Note: the PDK is modified. The flow below ran on ASAP7 with modified .lib files, in which the cells' delays, pin capacitances and power were randomly rescaled. The results are therefore not those of the original ASAP7. The other PDK files (.lef, .gds, wire RC) are unchanged.

===== config.mk =====
export PLATFORM = asap7
export DESIGN_NAME = filtr_stream_ctrl
export DESIGN_NICKNAME = d
export VERILOG_FILES = /design/src/rtl/filtr_stream_ctrl.sv
export SDC_FILE = /design/constraint.sdc
export NUM_CORES = 1
export LEC_CHECK = 0
export CAP_MARGIN = 20
export CORE_ASPECT_RATIO = 2
export CORE_UTILIZATION = 35
export CORNER = WC
export CTS_CLUSTER_DIAMETER = 50
export DETAILED_ROUTE_END_ITERATION = 10
export DONT_BUFFER_PORTS = 1
export SYNTH_ARGS = -nofsm -noshare
export SYNTH_HDL_FRONTEND = slang
export SYNTH_HIERARCHICAL = 1
export SYNTH_MINIMUM_KEEP_SIZE = 0
export SYNTH_SLANG_ARGS = --single-unit
export WC_NLDM_LIB_FILES = /design/modified/asap7sc7p5t_AO_RVT_SS_nldm_211120.lib /design/modified/asap7sc7p5t_INVBUF_RVT_SS_nldm_220122.lib /design/modified/asap7sc7p5t_OA_RVT_SS_nldm_211120.lib /design/modified/asap7sc7p5t_SIMPLE_RVT_SS_nldm_211120.lib /design/modified/asap7sc7p5t_SEQ_RVT_SS_nldm_220123.lib

===== constraint.sdc =====
# times in ps, capacitances in fF
create_clock -name clk -period 500 [get_ports clk]
set_input_delay 25 -clock clk [delete_from_list [all_inputs] [get_ports clk]]
set_output_delay 25 -clock clk [all_outputs]
set_load 5 [all_outputs]

===== src/rtl/filtr_stream_ctrl.sv =====
// Stream-to-filter adapter: accepts one valid/ready sample, strobes the notch filter, returns its result.
// Optional FILTR_TIMEOUT_EN macro adds a WAIT-state watchdog with a sticky err_timeout flag.

module filtr_stream_ctrl_chk #(
  parameter int DATA_SIZE      = 24,
  parameter int TIMEOUT_CYCLES = 64
) (
  input logic                 clk,
  input logic                 reset,
  input logic                 filt_sample,
  input logic                 in_ready,
  input logic                 out_valid,
  input logic                 out_ready,
  input logic [DATA_SIZE-1:0] out_data
);

  if (TIMEOUT_CYCLES < 1) begin : g_bad_timeout
    $error("TIMEOUT_CYCLES must be at least 1");
  end

  // The filter strobe is a single-cycle pulse.
  a_strobe_pulse : assert property (@(posedge clk) disable iff (!reset)
    filt_sample |=> !filt_sample);

  // Input is never accepted while a result is still pending downstream.
  a_no_accept_in_hold : assert property (@(posedge clk) disable iff (!reset)
    out_valid |-> !in_ready);

  // A stalled result keeps its valid and data until taken.
  a_hold_stable : assert property (@(posedge clk) disable iff (!reset)
    (out_valid && !out_ready) |=> (out_valid && $stable(out_data)));

endmodule

module filtr_stream_ctrl #(
  parameter int DATA_SIZE      = 24,
  parameter int TIMEOUT_CYCLES = 64,
  parameter int CNT_SIZE       = 16
) (
  input  logic                 clk,
  input  logic                 reset,
  input  logic [DATA_SIZE-1:0] in_data,
  input  logic                 in_valid,
  output logic                 in_ready,
  output logic [DATA_SIZE-1:0] filt_data_in,
  output logic                 filt_sample,
  input  logic [DATA_SIZE-1:0] filt_data_out,
  input  logic                 filt_done,
  output logic [DATA_SIZE-1:0] out_data,
  output logic                 out_valid,
  input  logic                 out_ready,
  output logic                 busy,
  output logic                 err_timeout,
  output logic [CNT_SIZE-1:0]  sample_cnt
);

  typedef enum logic [1:0] {
    IDLE = 2'd0,
    TRIG = 2'd1,
    WAIT = 2'd2,
    HOLD = 2'd3
  } state_t;

  state_t state_r;

`ifdef FILTR_TIMEOUT_EN
  localparam int TW = (TIMEOUT_CYCLES > 1) ? $clog2(TIMEOUT_CYCLES) : 1;
  localparam logic [TW-1:0] WAIT_LAST = TW'(TIMEOUT_CYCLES - 1);

  logic [TW-1:0] wait_cnt_r;
`endif

  // Control FSM; every output is a register updated here.
  always_ff @(posedge clk or negedge reset) begin
    if (!reset) begin
      state_r      <= IDLE;
      in_ready     <= 1'b0;
      filt_data_in <= '0;
      filt_sample  <= 1'b0;
      out_data     <= '0;
      out_valid    <= 1'b0;
      busy         <= 1'b0;
      err_timeout  <= 1'b0;
      sample_cnt   <= '0;
`ifdef FILTR_TIMEOUT_EN
      wait_cnt_r   <= '0;
`endif
    end else begin
      case (state_r)
        IDLE: begin
          if (in_valid && in_ready) begin
            filt_data_in <= in_data;
            in_ready     <= 1'b0;
            filt_sample  <= 1'b1;
            busy         <= 1'b1;
            state_r      <= TRIG;
          end else begin
            in_ready     <= 1'b1;
          end
        end
        // filt_done is deliberately not looked at here: the filter needs at least one cycle.
        TRIG: begin
          filt_sample <= 1'b0;
          state_r     <= WAIT;
`ifdef FILTR_TIMEOUT_EN
          wait_cnt_r  <= '0;
`endif
        end
        WAIT: begin
          if (filt_done) begin
            out_data    <= filt_data_out;
            out_valid   <= 1'b1;
            state_r     <= HOLD;
`ifdef FILTR_TIMEOUT_EN
          end else if (wait_cnt_r == WAIT_LAST) begin
            out_data    <= '0;
            out_valid   <= 1'b1;
            err_timeout <= 1'b1;
            state_r     <= HOLD;
`endif
          end else begin
`ifdef FILTR_TIMEOUT_EN
            wait_cnt_r  <= wait_cnt_r + TW'(1);
`endif
            state_r     <= WAIT;
          end
        end
        HOLD: begin
          if (out_ready) begin
            out_valid  <= 1'b0;
            sample_cnt <= sample_cnt + CNT_SIZE'(1);
            in_ready   <= 1'b1;
            busy       <= 1'b0;
            state_r    <= IDLE;
          end else begin
            state_r    <= HOLD;
          end
        end
        default: begin
          filt_sample <= 1'b0;
          out_valid   <= 1'b0;
          in_ready    <= 1'b0;
          busy        <= 1'b0;
          state_r     <= IDLE;
        end
      endcase
    end
  end

  filtr_stream_ctrl_chk #(
    .DATA_SIZE      (DATA_SIZE),
    .TIMEOUT_CYCLES (TIMEOUT_CYCLES)
  ) u_chk (
    .clk         (clk),
    .reset       (reset),
    .filt_sample (filt_sample),
    .in_ready    (in_ready),
    .out_valid   (out_valid),
    .out_ready   (out_ready),
    .out_data    (out_data)
  );

endmodule


===== asap7_excerpts/config.mk =====
# Some lines of asap7/config.mk
# A value set with ?= is a default, which the design's own settings replace.
export DONT_USE_CELLS          = *x1p*_ASAP7* *xp*_ASAP7*
export DONT_USE_CELLS          += SDF* ICG*
export PLACE_DENSITY ?= 0.60
export MIN_ROUTING_LAYER       ?= M2
export MIN_CLK_ROUTING_LAYER   ?= M4
export MAX_ROUTING_LAYER       ?= M7

===== asap7_excerpts/tech.lef =====
# Some lines of asap7/lef/asap7_tech_1x_201209.lef
LAYER M1
  TYPE ROUTING ;
  DIRECTION VERTICAL ;
  PITCH 0.036 ;
  WIDTH 0.018 ;
END M1
LAYER M2
  TYPE ROUTING ;
  DIRECTION HORIZONTAL ;
  WIDTH 0.018 ;
  PITCH 0.045 0.036 ;
END M2
LAYER M3
  TYPE ROUTING ;
  DIRECTION VERTICAL ;
  PITCH 0.036 ;
  WIDTH 0.018 ;
END M3
LAYER M4
  TYPE ROUTING ;
  DIRECTION HORIZONTAL ;
  PITCH 0.048 ;
  WIDTH 0.024 ;
END M4
LAYER M5
  TYPE ROUTING ;
  DIRECTION VERTICAL ;
  PITCH 0.048 ;
  WIDTH 0.024 ;
END M5
LAYER M6
  TYPE ROUTING ;
  DIRECTION HORIZONTAL ;
  PITCH 0.064 ;
  WIDTH 0.032 ;
END M6
LAYER M7
  TYPE ROUTING ;
  DIRECTION VERTICAL ;
  PITCH 0.064 ;
  WIDTH 0.032 ;
  TYPE ROUTING ;
  DIRECTION VERTICAL ;
END M7
# Some lines of asap7/lef/asap7sc7p5t_28_R_1x_220121a.lef
SITE asap7sc7p5t
  CLASS CORE ;
  SIZE 0.054 BY 0.270 ;
END asap7sc7p5t

===== asap7_excerpts/setRC.tcl =====
# Some lines of asap7/setRC.tcl
# Resistance in kohm and capacitance in fF, per um of wire. Final timing uses extracted values instead.
set_layer_rc -layer M2 -resistance 4.62311E-02 -capacitance 1.84542E-01
set_layer_rc -layer M3 -resistance 3.63251E-02 -capacitance 1.53955E-01
set_layer_rc -layer M4 -resistance 2.03083E-02 -capacitance 1.89434E-01
set_layer_rc -layer M5 -resistance 1.93005E-02 -capacitance 1.71593E-01
set_layer_rc -layer M6 -resistance 1.18619E-02 -capacitance 1.76146E-01
set_layer_rc -layer M7 -resistance 1.25311E-02 -capacitance 1.47030E-01
set_wire_rc -signal -resistance 3.23151E-02 -capacitance 1.73323E-01
set_wire_rc -clock -resistance 5.13971E-02 -capacitance 1.44549E-01

===== asap7_excerpts/modified/cells.lib =====
/* modified .lib: these are not the original PDK's values */
/* Excerpt of the modified library that the flow read. Cells: for some kinds of gate, the type with
   the most total area after synthesis (run 1). Some cells of the worst setup path after synthesis
   (run 1) are included. Delay tables are given for some arcs of that path, cut to the rows and
   columns near its slews and loads. Where several tables fit an arc's edges, the slowest sets its
   delay; tables that set no delay on this path are left out. Further tables are examples, with
   their first few index points only. All files have the units and conditions of the first.
   Everything else is left out. */
/* /design/modified/asap7sc7p5t_AO_RVT_SS_nldm_211120.lib (modified) */
library (asap7sc7p5t_AO_RVT_SS_nldm_211120) {
  delay_model : table_lookup;
  capacitive_load_unit (1,ff);
  leakage_power_unit : "1pW";
  time_unit : "1ps";
  voltage_unit : "1V";
  nom_voltage : 0.63;
  lu_table_template (delay_template_7x7_x1) {
    variable_1 : input_net_transition;
    variable_2 : total_output_net_capacitance;
  }
  power_lut_template (power_template_7x7_x1) {
    variable_1 : input_transition_time;
    variable_2 : total_output_net_capacitance;
  }
  cell (AO21x1_ASAP7_75t_R) {
    area : 0.08748;
    leakage_power () {
      value : 1356.23;
    }
    pin (Y) {
      direction : output;
      function : "(A1 * A2) + (B)";
      timing () {
        related_pin : "A1";
        timing_sense : positive_unate;
        timing_type : combinational;
        cell_rise (delay_template_7x7_x1) {
          index_1 ("5, 10");
          index_2 ("0.72, 1.44, 2.88");
          values ( \
            "38.758, 47.0055, 62.2005", \
            "40.7414, 48.9937, 64.1866" \
          );
        }
      }
      internal_power () {
        related_pin : "B";
        when : "(!A1 * !A2)";
        rise_power (power_template_7x7_x1) {
          index_1 ("5, 10, 20");
          index_2 ("0.72, 1.44, 2.88");
          values ( \
            "0.0916498, 0.0946564, 0.0969541", \
            "0.088995, 0.0921179, 0.0946327", \
            "0.0841139, 0.086877, 0.0900058" \
          );
        }
      }
    }
    pin (A1) {
      direction : input;
      capacitance : 0.560812;
    }
    pin (A2) {
      direction : input;
      capacitance : 0.575795;
    }
    pin (B) {
      direction : input;
      capacitance : 0.576764;
    }
  }
}
/* /design/modified/asap7sc7p5t_INVBUF_RVT_SS_nldm_220122.lib (modified) */
library (asap7sc7p5t_INVBUF_RVT_SS_nldm_211120) {
  lu_table_template (delay_template_7x7_x1) {
    variable_1 : input_net_transition;
    variable_2 : total_output_net_capacitance;
  }
  power_lut_template (power_template_7x7_x1) {
    variable_1 : input_transition_time;
    variable_2 : total_output_net_capacitance;
  }
  cell (BUFx2_ASAP7_75t_R) {
    area : 0.0729;
    leakage_power () {
      value : 1320.13;
    }
    pin (Y) {
      direction : output;
      function : "A";
      timing () {
        related_pin : "A";
        timing_sense : positive_unate;
        timing_type : combinational;
        cell_rise (delay_template_7x7_x1) {
          index_1 ("5, 10");
          index_2 ("1.44, 2.88");
          values ( \
            "35.3903, 43.072", \
            "38.1411, 45.8571" \
          );
        }
      }
    }
    pin (A) {
      direction : input;
      capacitance : 0.62806;
    }
  }
  cell (INVx1_ASAP7_75t_R) {
    area : 0.04374;
    leakage_power () {
      value : 700.086;
    }
    pin (Y) {
      direction : output;
      function : "!A";
      timing () {
        related_pin : "A";
        timing_sense : negative_unate;
        timing_type : combinational;
        cell_rise (delay_template_7x7_x1) {
          index_1 ("5, 10");
          index_2 ("0.72, 1.44");
          values ( \
            "11.1284, 16.3781", \
            "13.1102, 18.3961" \
          );
        }
      }
      internal_power () {
        related_pin : "A";
        rise_power (power_template_7x7_x1) {
          index_1 ("5, 10");
          index_2 ("0.72, 1.44");
          values ( \
            "0.150529, 0.152853", \
            "0.146226, 0.149538" \
          );
        }
      }
    }
    pin (A) {
      direction : input;
      capacitance : 0.723457;
    }
  }
}
/* /design/modified/asap7sc7p5t_OA_RVT_SS_nldm_211120.lib (modified) */
library (asap7sc7p5t_OA_RVT_SS_nldm_211120) {
  lu_table_template (delay_template_7x7_x1) {
    variable_1 : input_net_transition;
    variable_2 : total_output_net_capacitance;
  }
  cell (OA22x2_ASAP7_75t_R) {
    area : 0.1458;
    leakage_power () {
      value : 1559.07;
    }
    pin (Y) {
      direction : output;
      function : "(A1 * B1) + (A1 * B2) + (A2 * B1) + (A2 * B2)";
      timing () {
        related_pin : "A1";
        timing_sense : positive_unate;
        timing_type : combinational;
        cell_rise (delay_template_7x7_x1) {
          index_1 ("5, 10, 20");
          index_2 ("1.44, 2.88, 5.76");
          values ( \
            "29.3866, 34.8085, 44.2644", \
            "30.8153, 36.2583, 45.6987", \
            "33.9756, 39.4074, 48.8418" \
          );
        }
      }
    }
    pin (A1) {
      direction : input;
      capacitance : 0.454958;
    }
    pin (A2) {
      direction : input;
      capacitance : 0.489293;
    }
    pin (B1) {
      direction : input;
      capacitance : 0.414675;
    }
    pin (B2) {
      direction : input;
      capacitance : 0.462006;
    }
  }
}
/* /design/modified/asap7sc7p5t_SIMPLE_RVT_SS_nldm_211120.lib (modified) */
library (asap7sc7p5t_SIMPLE_RVT_SS_nldm_211120) {
  lu_table_template (delay_template_7x7_x1) {
    variable_1 : input_net_transition;
    variable_2 : total_output_net_capacitance;
  }
  cell (AND2x2_ASAP7_75t_R) {
    area : 0.08748;
    leakage_power () {
      value : 1671.26;
    }
    pin (Y) {
      direction : output;
      function : "(A * B)";
      timing () {
        related_pin : "A";
        timing_sense : positive_unate;
        timing_type : combinational;
        cell_rise (delay_template_7x7_x1) {
          index_1 ("5, 10");
          index_2 ("1.44, 2.88");
          values ( \
            "28.6149, 34.3525", \
            "30.0569, 35.7917" \
          );
        }
      }
    }
    pin (A) {
      direction : input;
      capacitance : 0.389322;
    }
    pin (B) {
      direction : input;
      capacitance : 0.426638;
    }
  }
  cell (NAND3x1_ASAP7_75t_R) {
    area : 0.16038;
    leakage_power () {
      value : 532.282;
    }
    pin (Y) {
      direction : output;
      function : "(!A) + (!B) + (!C)";
      timing () {
        related_pin : "A";
        timing_sense : negative_unate;
        timing_type : combinational;
        cell_rise (delay_template_7x7_x1) {
          index_1 ("5, 10");
          index_2 ("0.72, 1.44");
          values ( \
            "14.6737, 19.9045", \
            "16.1822, 21.3237" \
          );
        }
      }
    }
    pin (A) {
      direction : input;
      capacitance : 1.33788;
    }
    pin (B) {
      direction : input;
      capacitance : 1.29993;
    }
    pin (C) {
      direction : input;
      capacitance : 1.2424;
    }
  }
  cell (NOR2x1_ASAP7_75t_R) {
    area : 0.08748;
    leakage_power () {
      value : 892.67;
    }
    pin (Y) {
      direction : output;
      function : "(!A * !B)";
      timing () {
        related_pin : "A";
        timing_sense : negative_unate;
        timing_type : combinational;
        cell_rise (delay_template_7x7_x1) {
          index_1 ("5, 10, 20");
          index_2 ("0.72, 1.44, 2.88");
          values ( \
            "21.8932, 29.1938, 43.6358", \
            "24.4556, 31.8104, 46.3117", \
            "28.8915, 36.3012, 50.8908" \
          );
        }
      }
    }
    pin (A) {
      direction : input;
      capacitance : 0.789772;
    }
    pin (B) {
      direction : input;
      capacitance : 0.802749;
    }
  }
  cell (OR2x2_ASAP7_75t_R) {
    area : 0.08748;
    pin (Y) {
      direction : output;
      function : "(A) + (B)";
      timing () {
        related_pin : "B";
        timing_sense : positive_unate;
        timing_type : combinational;
        cell_fall (delay_template_7x7_x1) {
          index_1 ("40, 80, 160");
          index_2 ("1.44, 2.88, 5.76");
          values ( \
            "63.0507, 70.3207, 82.3129", \
            "76.904, 84.4994, 96.8848", \
            "95.2139, 103.238, 116.015" \
          );
        }
      }
    }
    pin (A) {
      direction : input;
      capacitance : 0.543989;
    }
    pin (B) {
      direction : input;
      capacitance : 0.559844;
    }
  }
  cell (OR4x1_ASAP7_75t_R) {
    area : 0.10206;
    leakage_power () {
      value : 557.793;
    }
    pin (Y) {
      direction : output;
      function : "(A) + (B) + (C) + (D)";
      timing () {
        related_pin : "D";
        timing_sense : positive_unate;
        timing_type : combinational;
        cell_fall (delay_template_7x7_x1) {
          index_1 ("20, 40");
          index_2 ("1.44, 2.88, 5.76");
          values ( \
            "92.4321, 106.565, 129.973", \
            "96.9039, 111.026, 134.433" \
          );
        }
      }
    }
    pin (A) {
      direction : input;
      capacitance : 0.637086;
    }
    pin (B) {
      direction : input;
      capacitance : 0.586362;
    }
    pin (C) {
      direction : input;
      capacitance : 0.581731;
    }
    pin (D) {
      direction : input;
      capacitance : 0.603688;
    }
  }
  cell (OR5x1_ASAP7_75t_R) {
    area : 0.11664;
    pin (Y) {
      direction : output;
      function : "(A) + (B) + (C) + (D) + (E)";
      timing () {
        related_pin : "C";
        timing_sense : positive_unate;
        timing_type : combinational;
        cell_fall (delay_template_7x7_x1) {
          index_1 ("80, 160");
          index_2 ("0.72, 1.44");
          values ( \
            "112.019, 122.008", \
            "124.897, 135.332" \
          );
        }
      }
    }
    pin (A) {
      direction : input;
      capacitance : 0.555517;
    }
    pin (B) {
      direction : input;
      capacitance : 0.49995;
    }
    pin (C) {
      direction : input;
      capacitance : 0.498173;
    }
    pin (D) {
      direction : input;
      capacitance : 0.499645;
    }
    pin (E) {
      direction : input;
      capacitance : 0.54242;
    }
  }
  cell (TIEHIx1_ASAP7_75t_R) {
    area : 0.04374;
    leakage_power () {
      value : 1.02695;
    }
    pin (H) {
      direction : output;
      function : "1";
    }
  }
  cell (XNOR2x1_ASAP7_75t_R) {
    area : 0.17496;
    pin (Y) {
      direction : output;
      function : "(A * B) + (!A * !B)";
      timing () {
        related_pin : "B";
        timing_sense : negative_unate;
        timing_type : combinational;
        when : "!A";
        cell_rise (delay_template_7x7_x1) {
          index_1 ("20, 40, 80");
          index_2 ("0.72, 1.44");
          values ( \
            "21.0335, 26.3716", \
            "25.6296, 31.7827", \
            "31.8114, 39.3684" \
          );
        }
      }
    }
    pin (A) {
      direction : input;
      capacitance : 1.36524;
    }
    pin (B) {
      direction : input;
      capacitance : 1.37388;
    }
  }
  cell (XNOR2x2_ASAP7_75t_R) {
    area : 0.16038;
    leakage_power () {
      value : 2558.37;
    }
    pin (Y) {
      direction : output;
      function : "(A * B) + (!A * !B)";
    }
    pin (A) {
      direction : input;
      capacitance : 0.884147;
    }
    pin (B) {
      direction : input;
      capacitance : 0.841615;
    }
  }
}
/* /design/modified/asap7sc7p5t_SEQ_RVT_SS_nldm_220123.lib (modified) */
library (asap7sc7p5t_SEQ_RVT_SS_nldm_220123) {
  lu_table_template (delay_template_7x7) {
    variable_1 : input_net_transition;
    variable_2 : total_output_net_capacitance;
  }
  power_lut_template (passive_power_template_7x1) {
    variable_1 : input_transition_time;
  }
  cell (DFFASRHQNx1_ASAP7_75t_R) {
    area : 0.37908;
    leakage_power () {
      value : 1922.11;
    }
    pin (QN) {
      direction : output;
      function : "IQN";
      timing () {
        related_pin : "CLK";
        timing_sense : non_unate;
        timing_type : rising_edge;
        cell_fall (delay_template_7x7) {
          index_1 ("5, 10, 20");
          index_2 ("1.44, 2.88, 5.76");
          values ( \
            "102.256, 118.439, 141.866", \
            "104.369, 120.555, 143.966", \
            "108.562, 124.754, 148.175" \
          );
        }
      }
    }
    pin (CLK) {
      direction : input;
      capacitance : 0.399263;
      internal_power () {
        when : "(!D * !RESETN * !SETN * !QN)";
        rise_power (passive_power_template_7x1) {
          index_1 ("5, 10");
          values ( \
            "0.373592, 0.370825" \
          );
        }
      }
    }
    pin (D) {
      direction : input;
      capacitance : 0.485586;
    }
    pin (RESETN) {
      direction : input;
      capacitance : 0.647703;
    }
    pin (SETN) {
      direction : input;
      capacitance : 0.944297;
    }
    ff (IQN,IQNN) {
      clear : "!SETN";
      clocked_on : "CLK";
      next_state : "!D";
      preset : "!RESETN";
    }
  }
}

# results with the modified .lib
# --- Word level (Yosys, flattened, before mapping) ---
# Index checks and enable logic that the tools add are counted.
word_totals:
  regBits: 70
  inputBits: 53
classes:
  n_mux: 13
  eq_ne: 6
  n_reduce_logical: 12
  n_addsub: 1
ops:
  columns: ["operator", "count"]
  rows:
  - ["16-bit by 1-bit adder with 16-bit output (second input constant)", 1]
  - ["2-bit AND reduction", 5]
  - ["1-bit case mux with 2 select lines", 4]
  - ["2-bit case mux with 4 select lines", 1]
  - ["1-bit two-way mux", 6]
  - ["2-bit inequality test (second input constant)", 3]
  - ["3-bit AND reduction", 2]
  - ["2-bit nonzero test", 3]
  - ["2-bit equality test (second input constant)", 2]
  - ["2-bit two-way mux", 2]
  - ["2-bit by 1-bit equality test with 1-bit output (second input constant)", 1]
  - ["2-bit logical NOT", 1]
  - ["1-bit logical AND", 1]

# --- Depth between registers and ports, before layout ---
# Gate-level depths: netlist (run 1).
logic_depth:
  word_depth: 3
  mapped_depth: 6

# --- Least setup slack after synthesis (run 1) ---
# No wires, ideal clock.
synth_path:
  path_kind: "flip-flop to flip-flop"
  start: "reg state_r[0]"
  end: "reg sample_cnt[10]"
  setup_time_ps: 47.6
  path_stages_with_launch: 5
  arrival_time_ps: 483.9
  slack_ps: -31.5
  path_cell_list: "DFFASRHQNx1 -> OR2x2 -> OR4x1 -> OR5x1 -> XNOR2x1"
synth_between:
  elab_chain_cells: 2
synth_rtl:
  columns: ["item", "line", "source"]
  rows:
  - ["start: declaration", "64", "state_t state_r;"]
  - ["start signal: assignment", "76", "state_r <= IDLE;"]
  - ["start signal: assignment", "96", "state_r <= TRIG;"]
  - ["start signal: assignment", "104", "state_r <= WAIT;"]
  - ["2-bit equality test", "89", "case (state_r)"]
  - ["2-bit AND reduction (no line)", null, null]
  - ["end signal: assignment", "131", "sample_cnt <= sample_cnt + CNT_SIZE'(1);"]
  - ["end: declaration", "54", "output logic [CNT_SIZE-1:0] sample_cnt"]
# No other way between the ends.
# A chain may end at the register's enable or synchronous reset.

# --- Worst setup path after layout (run 1) ---
layout_path:
  start: "reg sample_cnt[0]"
  end: "reg sample_cnt[11]"
layout_between:
  elab_chain_cells: 1
layout_rtl:
  columns: ["item", "line"]
  rows:
  - ["16-bit by 1-bit adder with 16-bit output", "131"]
# No other way between the ends.

# --- Cells and area after synthesis (run 1), for the excerpt's cell types ---
synth_cell_usage:
  columns: ["lib_cell", "count", "area_um2"]
  rows:
  - ["DFFASRHQNx1", 70, 26.536]
  - ["AO21x1", 48, 4.199]
  - ["INVx1", 70, 3.062]
  - ["NOR2x1", 27, 2.362]
  - ["AND2x2", 26, 2.274]
  - ["XNOR2x2", 11, 1.764]
  - ["OR4x1", 8, 0.816]
  - ["BUFx2", 8, 0.583]
  - ["XNOR2x1", 3, 0.525]
  - ["OR2x2", 4, 0.350]
  - ["OR5x1", 3, 0.350]
  - ["OA22x2", 2, 0.292]
  - ["NAND3x1", 1, 0.160]
  - ["TIEHIx1", 1, 0.044]
  - ["types not in the excerpt (9)", 20, 1.910]
  - ["all cells", 302, 45.227]

# --- Worst setup path after synthesis (run 1), arc by arc ---
# No wires, ideal clock.
synth_path_start:
  path_kind: "flip-flop to flip-flop"
  launch_clock_arrival_ps: 0.0
synth_path_arcs:
  columns: ["lib_cell", "pins", "edges", "input_slew_ps", "load_cap_fF", "cell_delay_ps"]
  rows:
  - ["DFFASRHQNx1", "CLK -> QN", "rise -> fall", 0.0, 5.41, 136.9]
  - ["OR2x2", "B -> Y", "fall -> fall", 95.5, 1.61, 81.3]
  - ["OR4x1", "D -> Y", "fall -> fall", 29.9, 4.23, 119.7]
  - ["OR5x1", "C -> Y", "fall -> fall", 80.5, 1.37, 121.2]
  - ["XNOR2x1", "B -> Y", "fall -> rise", 47.7, 0.49, 24.7]
synth_path_end:
  arrival_time_ps: 483.9
  required_time_ps: 452.4
  slack_ps: -31.5

# results with the modified .lib
==> impl_metrics.json, run 1 <==
{
  "status": "finished clean",
  "ant_nets": 0,
  "wirelength_mm": 1.11,
  "peakVddDrop_v": 0.00274,
  "die_w_um": 10.0,
  "synth_area_sq_um": 45.2,
  "gp_congestion": 0.545,
  "syn_area_per_cell_sq_um": 0.150,
  "grt_use_total_pct": 7.07,
  "cp-endpoint": "sample_cnt[11]$_DFFE_PN0P_",
  "mostFrequentLayoutCells": "170 x BUFx2, 70 x INVx1, 70 x DFFASRHQNx1, 70 x TIEHIx1, 48 x AO21x1",
  "synth_seq_cells": 70,
  "startpoint": "sample_cnt[0]$_DFFE_PN0P_",
  "htree_levels": 3,
  "cts_buffer_depth": 2,
  "worstSkewPairLatency_ps": 141,
  "routed_via_density": 5.31,
  "yosysSeqAreaShare_pct": 58.7,
  "grt_start_max_net_pins": 71,
  "cts.sinks": 70,
  "cp_max_fo": 7,
  "cts_tree": "built",
  "max_cap_violations": 0,
  "critPathTopFamily": "simple AND/OR/NAND/NOR gates",
  "hold_slack_ps": 16.0,
  "ys_warn_count": 32,
  "hp-class": "primary input to flop",
  "die-area_sq_um": 181,
  "start_kind": "flop",
  "io_pins": 122,
  "dr_wl_m4_um": 95,
  "port_buffers": 0,
  "seq_area_sq_um": 26.5,
  "relSlewSlack_pct": 42.9,
  "core.rowCount": 59,
  "power.density_nw_per_um2": 12900,
  "diodes": 0,
  "synthCells": 302,
  "drtIter0Drc": 69,
  "critPathMaxStageDelay_ps": 127,
  "fillers": 618,
  "core_area_sq_um": 127,
  "drt-m2-wl_um": 327,
  "dp.cells": 492,
  "areaGrowthSynthToFinish_pct": 46.0,
  "dpl.hpwl_um": 733,
  "final_common_cell": "BUFx2",
  "final_core_util_pct": 51.9,
  "fin_crit_sh_pct": 98.3,
  "yosysTopAreaCellShare_pct": 58.7,
  "overflow": 0,
  "worstPathCellList": "OR3x1 > OR3x2 > OR5x1 > XNOR2x1",
  "start_util_pct": 35.5,
  "wl_m3_um": 603,
  "crit_path_end_kind": "flop",
  "vias": 3562,
  "drc": 0,
  "worstSetupPathType": "flop to flop",
  "critical_path_arrival_ps": 595,
  "setup_violations": 0,
  "hold_viol": 0,
  "fin_crit_ps": 491,
  "r2r_setup_slack_ps": 9,
  "rsz0062_at_grt": "no",
  "grt_pass1_wl_mm": 1.59,
  "r2r_end": "sample_cnt[11]$_DFFE_PN0P_",
  "yosysUniqueCellTypes": 23,
  "die_h_um": 18.1,
  "synth_area_leaders": "DFFASRHQNx1 59%, AO21x1 9.3%, INVx1 6.8%",
  "worstReg2RegStart": "sample_cnt[0]$_DFFE_PN0P_",
  "fin_area_sq_um": 66.0,
  "cts_made_buffers": 9,
  "multiInputGateArea_sq_um": 14.7,
  "path_depth": 4,
  "path_buf_inv": 0,
  "fin_cells": 671,
  "cts_root_buf": "BUFx4",
  "dpl_cell_area_sq_um": 52.3,
  "final_nets": 601,
  "clkTransAtPathRegs_ps": 48,
  "crit_required_ps": 603,
  "fmax_ghz": 2.04,
  "synth_area_leader_cell": "DFFASRHQNx1",
  "fin_skew_ps": 11.3,
  "drive_above_1_share_pct": 43.0,
  "finalMaxSlewViolations": 0,
  "wire_per_inst_um": 1.66,
  "worst_pin_slew_ps": 183,
  "cp_slowest_cell": "DFFASRHQNx1",
  "grt_pass1_vias": 3346,
  "firstDrtPassIters": 3,
  "p_leak_nw": 393,
  "ff2ff_path_depth": 4
}
## worst reg2reg max path: stages (launching register included)
cell	delay, ps
DFFASRHQNx1	127
OR3x1	75
OR3x2	105
OR5x1	120
XNOR2x1	26
## flip-flops by register name, summed over array words and instances, names as in the netlist
signal and flops:
filt_data_in 24, out_data 24, sample_cnt 16, state_r 2, busy 1, filt_sample 1, in_ready 1, out_valid 1
## cell usage after synthesis
cell type	instances
DFFASRHQNx1	70
INVx1	70
AO21x1	48
NOR2x1	27
AND2x2	26
XNOR2x2	11
BUFx2	8
OR4x1	8
OR3x1	7
OR2x2	4
BUFx3	3
OR5x1	3
XNOR2x1	3
AND3x1	2
AOI21x1	2
OA22x2	2
OAI21x1	2
AND4x1	1
AO221x1	1
NAND3x1	1
OA21x2	1
TIEHIx1	1
TIELOx1	1
## per-layer routing
metal / vias up / global-route usage, % / share of wire (%)
M1: 1339 / - / -
M4: 85 / 3.16 / 8.6
M5: 0 / 3.32 / 7.6
M7: - / 0 / 0
M3: 228 / 15.9 / 54
M2: 1910 / 12.0 / 29
M6: 0 / 0 / 0
## per-stage QoR
step / setup slack (ps) / TNS [ps] / power (mW)
after floorplan: -24.6 / -74.1 / 0.691
after global placement: 15.6 / 0 / 0.727
after detailed placement: 7.64 / 0 / 0.729
after CTS: 1.74 / 0 / 0.842
after global routing: 2.81 / 0 / 0.873
final: 8.63 / 0 / 0.850
## timing repair
item                                   4_1_cts  5_1_grt
setup endpoints to repair                    0        4
setup buffers                                0        3
hold buffers                               103       57
endpoints found under the hold margin      127       29
## where the power goes
part	internal (mW)	switching, mW
Sequential	0.372	0.0356
Combinational	0.142	0.205
Clock	0.0534	0.0422
Total	0.567	0.283
## cells by family after synthesis
family	share of synthesized area, %
AND/OR/NAND/NOR	15.9
AO/OA/AOI/OAI	11.5
other	0.193
flip-flops	58.7
XOR/XNOR	5.06
buffers and inverters	8.64
## final cells by class
class | count | area share [%]
clock buffers | 15 | 2.36
flip-flops and latches | 70 | 40.2
clock inverters | 1 | 0.110
repair buffers | 177 | 20.5
tie cells | 71 | 4.70
inverters | 70 | 4.64
multi-input cells | 149 | 22.3
well taps | 118 | 5.21
## how the worst min path moves through the flow
stage	start	end	depth (start not counted)
after global placement	reset	out_data[10]$_DFFE_PN0P_	0
after floorplan	reset	busy$_DFFE_PN0P_	0
after detailed placement	reset	out_data[12]$_DFFE_PN0P_	0
final	in_data[10]	filt_data_in[10]$_DFFE_PN0P_	4
after CTS	in_data[9]	filt_data_in[9]$_DFFE_PN0P_	2
after global routing	in_data[1]	filt_data_in[1]$_DFFE_PN0P_	4
No activity file was read; power rests on OpenSTA's default activity.
==> inputs of run 2 (changes only) <==
--- a/config.mk
+++ b/config.mk
@@ -5,13 +5,13 @@
 export SDC_FILE = /design/constraint.sdc
 export NUM_CORES = 1
 export LEC_CHECK = 0
+export BUFFER_PORTS_ARGS = -buffer_cell BUFx2_ASAP7_75t_R
 export CAP_MARGIN = 20
 export CORE_ASPECT_RATIO = 2
 export CORE_UTILIZATION = 35
 export CORNER = WC
 export CTS_CLUSTER_DIAMETER = 50
 export DETAILED_ROUTE_END_ITERATION = 10
-export DONT_BUFFER_PORTS = 1
 export SYNTH_ARGS = -nofsm -noshare
 export SYNTH_HDL_FRONTEND = slang
 export SYNTH_HIERARCHICAL = 1
==> constraint.sdc (replaced) <==
# times in ps, capacitances in fF
create_clock -name clk -period 500 [get_ports clk]
set_input_delay 25 -clock clk [delete_from_list [all_inputs] [get_ports clk]]
set_output_delay 25 -clock clk [all_outputs]
set_load 1 [all_outputs]
# results with the modified .lib
==> run 2 against run 1 <==
Compared with the run above: clock-buffer cell count decreased by 2; fmax increased by 1.3%; die area stayed put; clock skew shrank 1.6 ps; power fell by 3.4%; cell count grew 10%; sequential share of layout area decreased by 2.7 points; via count up 5.9%; utilization rose by 3.7 points; hold slack worse by 3.8 ps; routed wire length is 4.9% lower; critical path type unchanged; critical endpoint unchanged.
==> impl_metrics.json, run 2 (synthesis results as in run 1) <==
{
  "fin_crit_ps": 485,
  "dpl_cell_area_sq_um": 61.0,
  "r2r_end": "sample_cnt[11]$_DFFE_PN0P_",
  "peakVddDrop_v": 0.00271,
  "core_area_sq_um": 127,
  "rsz0062_at_grt": "no",
  "final_core_util_pct": 55.6,
  "status": "finished clean",
  "fmax_ghz": 2.06,
  "grt_pass1_wl_mm": 1.68,
  "worstReg2RegStart": "sample_cnt[1]$_DFFE_PN0P_",
  "grt_start_max_net_pins": 48,
  "finalMaxSlewViolations": 0,
  "wirelength_mm": 1.06,
  "firstDrtPassIters": 3,
  "vias": 3771,
  "cts_made_buffers": 9,
  "core.rowCount": 59,
  "fin_area_sq_um": 70.8,
  "startpoint": "sample_cnt[1]$_DFFE_PN0P_",
  "start_util_pct": 35.5,
  "fin_crit_sh_pct": 97.1,
  "final_common_cell": "BUFx2",
  "htree_levels": 3,
  "dpl.hpwl_um": 785,
  "setup_violations": 0,
  "start_kind": "flop",
  "crit_required_ps": 607,
  "reg.largest.list": "filt_data_in x24, out_data x24, sample_cnt x16",
  "die_w_um": 10.0,
  "cts.sinks": 70,
  "die_h_um": 18.1,
  "hold_viol": 0,
  "power.density_nw_per_um2": 11600,
  "mostFrequentLayoutCells": "239 x BUFx2, 70 x INVx1, 70 x DFFASRHQNx1, 70 x TIEHIx1, 48 x AO21x1",
  "overflow": 0,
  "drtIter0Drc": 76,
  "max_cap_violations": 0,
  "fin_cells": 738,
  "worst_pin_slew_ps": 116,
  "die-area_sq_um": 181,
  "final_nets": 668,
  "grt_pass1_vias": 3742,
  "relSlewSlack_pct": 63.6,
  "crit_path_end_kind": "flop",
  "critical_path_arrival_ps": 592,
  "grt_use_total_pct": 7.32,
  "io_pins": 122,
  "wire_per_inst_um": 1.43,
  "drc": 0,
  "dp.cells": 613,
  "r2r_setup_slack_ps": 15,
  "drive_above_1_share_pct": 49.2,
  "cts_buffer_depth": 2,
  "cp_max_fo": 7,
  "port_buffers": 120,
  "cts_root_buf": "BUFx4",
  "worstSetupPathType": "flop to flop",
  "gp_congestion": 0.534,
  "cts_tree": "built",
  "worstSkewPairLatency_ps": 142,
  "hp-class": "primary input to async pin",
  "cp-endpoint": "sample_cnt[11]$_DFFE_PN0P_",
  "clkTransAtPathRegs_ps": 50,
  "ff2ff_path_depth": 4,
  "areaGrowthSynthToFinish_pct": 56.5,
  "p_leak_nw": 435,
  "fin_skew_ps": 9.69,
  "routed_via_density": 5.11,
  "hold_slack_ps": 12.2,
  "diodes": 0,
  "ant_nets": 0
}
-- run 2: cell types whose count changed in the layout (fill, tap and decap cells not counted), moves of 2 or more --
cell,before,now
INVx3,1,3
BUFx6f,0,2
BUFx3,8,2
BUFx2,170,239
BUFx10,1,3
-- run 2: how the worst min path moves through the flow --
stage | from | to | cells after the start
6_report | reset | out_data[22]$_DFFE_PN0P_ | 4
5_1_grt | in_data[22] | filt_data_in[22]$_DFFE_PN0P_ | 4
4_1_cts | filt_done | out_data[8]$_DFFE_PN0P_ | 4
3_5_place_dp | reset | sample_cnt[4]$_DFFE_PN0P_ | 1
3_3_place_gp | reset | sample_cnt[4]$_DFFE_PN0P_ | 1
2_1_floorplan | reset | busy$_DFFE_PN0P_ | 0
-- run 2: repair_timing --
item	in CTS	in global routing
hold buffers	105	2
setup buffers	0	2
hold endpoints to repair	90	2
endpoints found under the setup margin	0	2
-- run 2: stage by stage --
stage / worst slack, ps / power (mW) / setup TNS, ps
6_report: 14.7 / 0.821 / 0
4_1_cts: 6.40 / 0.825 / 0
3_3_place_gp: 19.6 / 0.712 / 0
5_1_grt: 0.281 / 0.848 / 0
3_5_place_dp: 13.0 / 0.715 / 0
2_1_floorplan: -21.6 / 0.598 / -65.6
-- run 2: power breakdown --
group          switching (mW)  internal, mW  total, mW
Clock                  0.0441        0.0556     0.0997
Combinational           0.127         0.189      0.316
Sequential             0.0342         0.372      0.406
-- run 2: final cells by class --
class | count | area, sq um
timing repair buffer | 244 | 18.2
clock buffer | 13 | 1.49
tie | 71 | 3.11
clock inverter | 3 | 0.219
inverter | 70 | 3.06
sequential | 70 | 26.5
fill | 690 | 56.5
multi-input combinational | 149 | 14.7
tap | 118 | 3.44
-- run 2: critical path, stage by stage (launching register included) --
cell and delay [ps]:
DFFASRHQNx1 127, OR3x1 75, OR3x2 104, OR5x1 119, XNOR2x1 25
-- run 2: routing by layer --
layer	global-route usage, %	routed length, um	share of wire, %	vias up
M7	0	0	0	-
M4	2.93	92	8.7	83
M3	16.2	563	53	227
M1	-	-	-	1476
M5	3.80	72	6.8	2
M6	0	0	0	0
M2	12.7	328	31	1983
==> inputs of run 3 (changes only) <==
--- a/config.mk
+++ b/config.mk
@@ -5,6 +5,7 @@
 export SDC_FILE = /design/constraint.sdc
 export NUM_CORES = 1
 export LEC_CHECK = 0
+export ABC_AREA = 1
 export BUFFER_PORTS_ARGS = -buffer_cell BUFx2_ASAP7_75t_R
 export CAP_MARGIN = 20
 export CORE_ASPECT_RATIO = 2
# results with the modified .lib
==> run 3 against run 2 <==
Compared with the run above: critical endpoint is now sample_cnt[10]$_DFFE_PN0P_; sequential power fell by 7.6%; sequential cell count did not move; clock-buffer cell count did not move; first-iteration DRC count fell by 54%; synthesized cell count rose by 8.9%; global-route usage fell by 0.070 points; synthesized area rose by 7.2%.
==> impl_metrics.json, run 3 <==
{
  "diodes": 0,
  "areaGrowthSynthToFinish_pct": 46.4,
  "die_h_um": 18.6,
  "peakVddDrop_v": 0.00335,
  "synth_seq_cells": 70,
  "core.rowCount": 61,
  "routed_via_density": 5.12,
  "pre_cts_ws_ps": 54.2,
  "clkTransAtPathRegs_ps": 51,
  "fmax_ghz": 2.18,
  "ys_warn_count": 32,
  "drc": 0,
  "fin_crit_ps": 459,
  "fin_cells": 747,
  "grt_pass1_wl_mm": 1.77,
  "hold_viol": 0,
  "die-area_sq_um": 192,
  "vias": 3827,
  "p_leak_nw": 484,
  "yosysUniqueCellTypes": 25,
  "io_pins": 122,
  "grt_use_total_pct": 7.25,
  "final_common_cell": "BUFx2",
  "yosysTopAreaCellShare_pct": 54.8,
  "ys_top_cells_by_count": "75 x INVx1, 70 x DFFASRHQNx1, 36 x AND2x2",
  "final_nets": 673,
  "cts_buffer_depth": 2,
  "status": "finished clean",
  "synth_area_sq_um": 48.5,
  "drive_above_1_share_pct": 50.9,
  "dpl.hpwl_um": 822,
  "hp-class": "primary input to async pin",
  "hold_buffers": 102,
  "power.density_nw_per_um2": 10600,
  "crit_required_ps": 614,
  "dpl_cell_area_sq_um": 61.7,
  "fin_crit_sh_pct": 91.8,
  "worstSkewPairLatency_ps": 146,
  "cts.sinks": 70,
  "p_total_uw": 750,
  "mostFrequentLayoutCells": "223 x BUFx2, 75 x INVx1, 70 x DFFASRHQNx1, 70 x TIEHIx1, 36 x AND2x2",
  "syn_area_per_cell_sq_um": 0.147,
  "max_cap_violations": 0,
  "start_kind": "flop",
  "worstSetupPathType": "flop to flop",
  "grt_pass1_vias": 3934,
  "finalMaxSlewViolations": 0,
  "fillers": 728,
  "rsz0062_at_grt": "no",
  "cts_tree": "built",
  "htree_levels": 3,
  "fin_area_sq_um": 71.0,
  "gp_congestion": 0.533,
  "overflow": 0,
  "async_flop_share_pct": 100,
  "core_area_sq_um": 136,
  "cts_setup_buffers": 0,
  "cts_root_buf": "BUFx4",
  "setup-tns-final_ps": 0,
  "port_buffers": 120,
  "final.setup.worst_slack_ps": 41.2,
  "r2r_setup_slack_ps": 41,
  "worst_pin_slew_ps": 248,
  "fin_skew_ps": 10.5,
  "die_w_um": 10.3,
  "synth_area_leader_cell": "DFFASRHQNx1",
  "start_util_pct": 35.6,
  "hold_slack_ps": 13.9,
  "wirelength_mm": 1.11,
  "yosysMostFrequentCell": "INVx1",
  "relSlewSlack_pct": 22.5,
  "setup_violations": 0,
  "firstDrtPassIters": 4,
  "cts_made_buffers": 9,
  "cp_max_fo": 10,
  "yosysSeqAreaShare_pct": 54.8,
  "wire_per_inst_um": 1.49,
  "reg.largest.list": "filt_data_in x24, out_data x24, sample_cnt x16",
  "critical_path_arrival_ps": 573,
  "grt_start_max_net_pins": 40,
  "synth_flop_cell": "DFFASRHQNx1",
  "dp.cells": 628,
  "ant_nets": 0,
  "final_core_util_pct": 52.2,
  "synth_area_leaders": "DFFASRHQNx1 55%, INVx1 6.8%, AND2x2 6.5%",
  "drtIter0Drc": 35,
  "synthCells": 329,
  "crit_path_end_kind": "flop"
}
## run 3: per-layer routing
| layer | up-vias | part of all wire [%] | wire [um] | global-route usage [%] |
|---|---|---|---|---|
| M7 | - | 0 | 0 | 0 |
| M6 | 0 | 0 | 0 | 0 |
| M5 | 0 | 7.1 | 79 | 3.73 |
| M4 | 87 | 6.6 | 74 | 2.59 |
| M3 | 201 | 56 | 624 | 16.9 |
| M2 | 2032 | 30 | 336 | 11.9 |
| M1 | 1507 | - | - | - |
## run 3: final timing paths
| check | from | to | cells after the start |
|---|---|---|---|
| max in group asynchronous | reset | sample_cnt[13]$_DFFE_PN0P_ | 4 |
| min reg2reg | busy$_DFFE_PN0P_ | busy$_DFFE_PN0P_ | 2 |
| min | reset | out_data[4]$_DFFE_PN0P_ | 4 |
| min in group clk | filt_done | out_valid$_DFFE_PN0P_ | 3 |
| max reg2reg | state_r[0]$_DFFE_PN0P_ | sample_cnt[10]$_DFFE_PN0P_ | 6 |
| max | state_r[0]$_DFFE_PN0P_ | sample_cnt[10]$_DFFE_PN0P_ | 6 |
## run 3: layout make-up
class,count,area [sq um],share of cell area (%)
sequential,70,26.5,37.4
timing repair buffer,226,16.7,23.5
multi-input combinational,162,15.8,22.2
inverter,80,3.70,5.22
tap,122,3.56,5.01
tie,71,3.11,4.38
clock buffer,13,1.41,1.99
clock inverter,3,0.219,0.308
## run 3: kinds of logic after synthesis
family                 count (synthesis)  share of synthesized area, %
other                                  2                         0.181
AO/OA/AOI/OAI                         59                          11.7
AND/OR/NAND/NOR                       93                          17.5
buffers and inverters                 95                          12.5
flip-flops                            70                          54.8
XOR/XNOR                              10                          3.31
## run 3: power by group
| part | total (mW) | internal, mW | leakage, nW | switching (mW) |
|---|---|---|---|---|
| registers | 0.375 | 0.351 | 79.6 | 0.0242 |
| clock network | 0.0975 | 0.0519 | 19.8 | 0.0456 |
| logic | 0.277 | 0.157 | 385 | 0.120 |
## run 3: critical path, cell delays in order (launching register included)
cell         delay [ps]
DFFASRHQNx1         142
INVx1                35
AND3x1               85
AND3x1               84
INVx2                28
OAI21x1              19
AND2x2               30
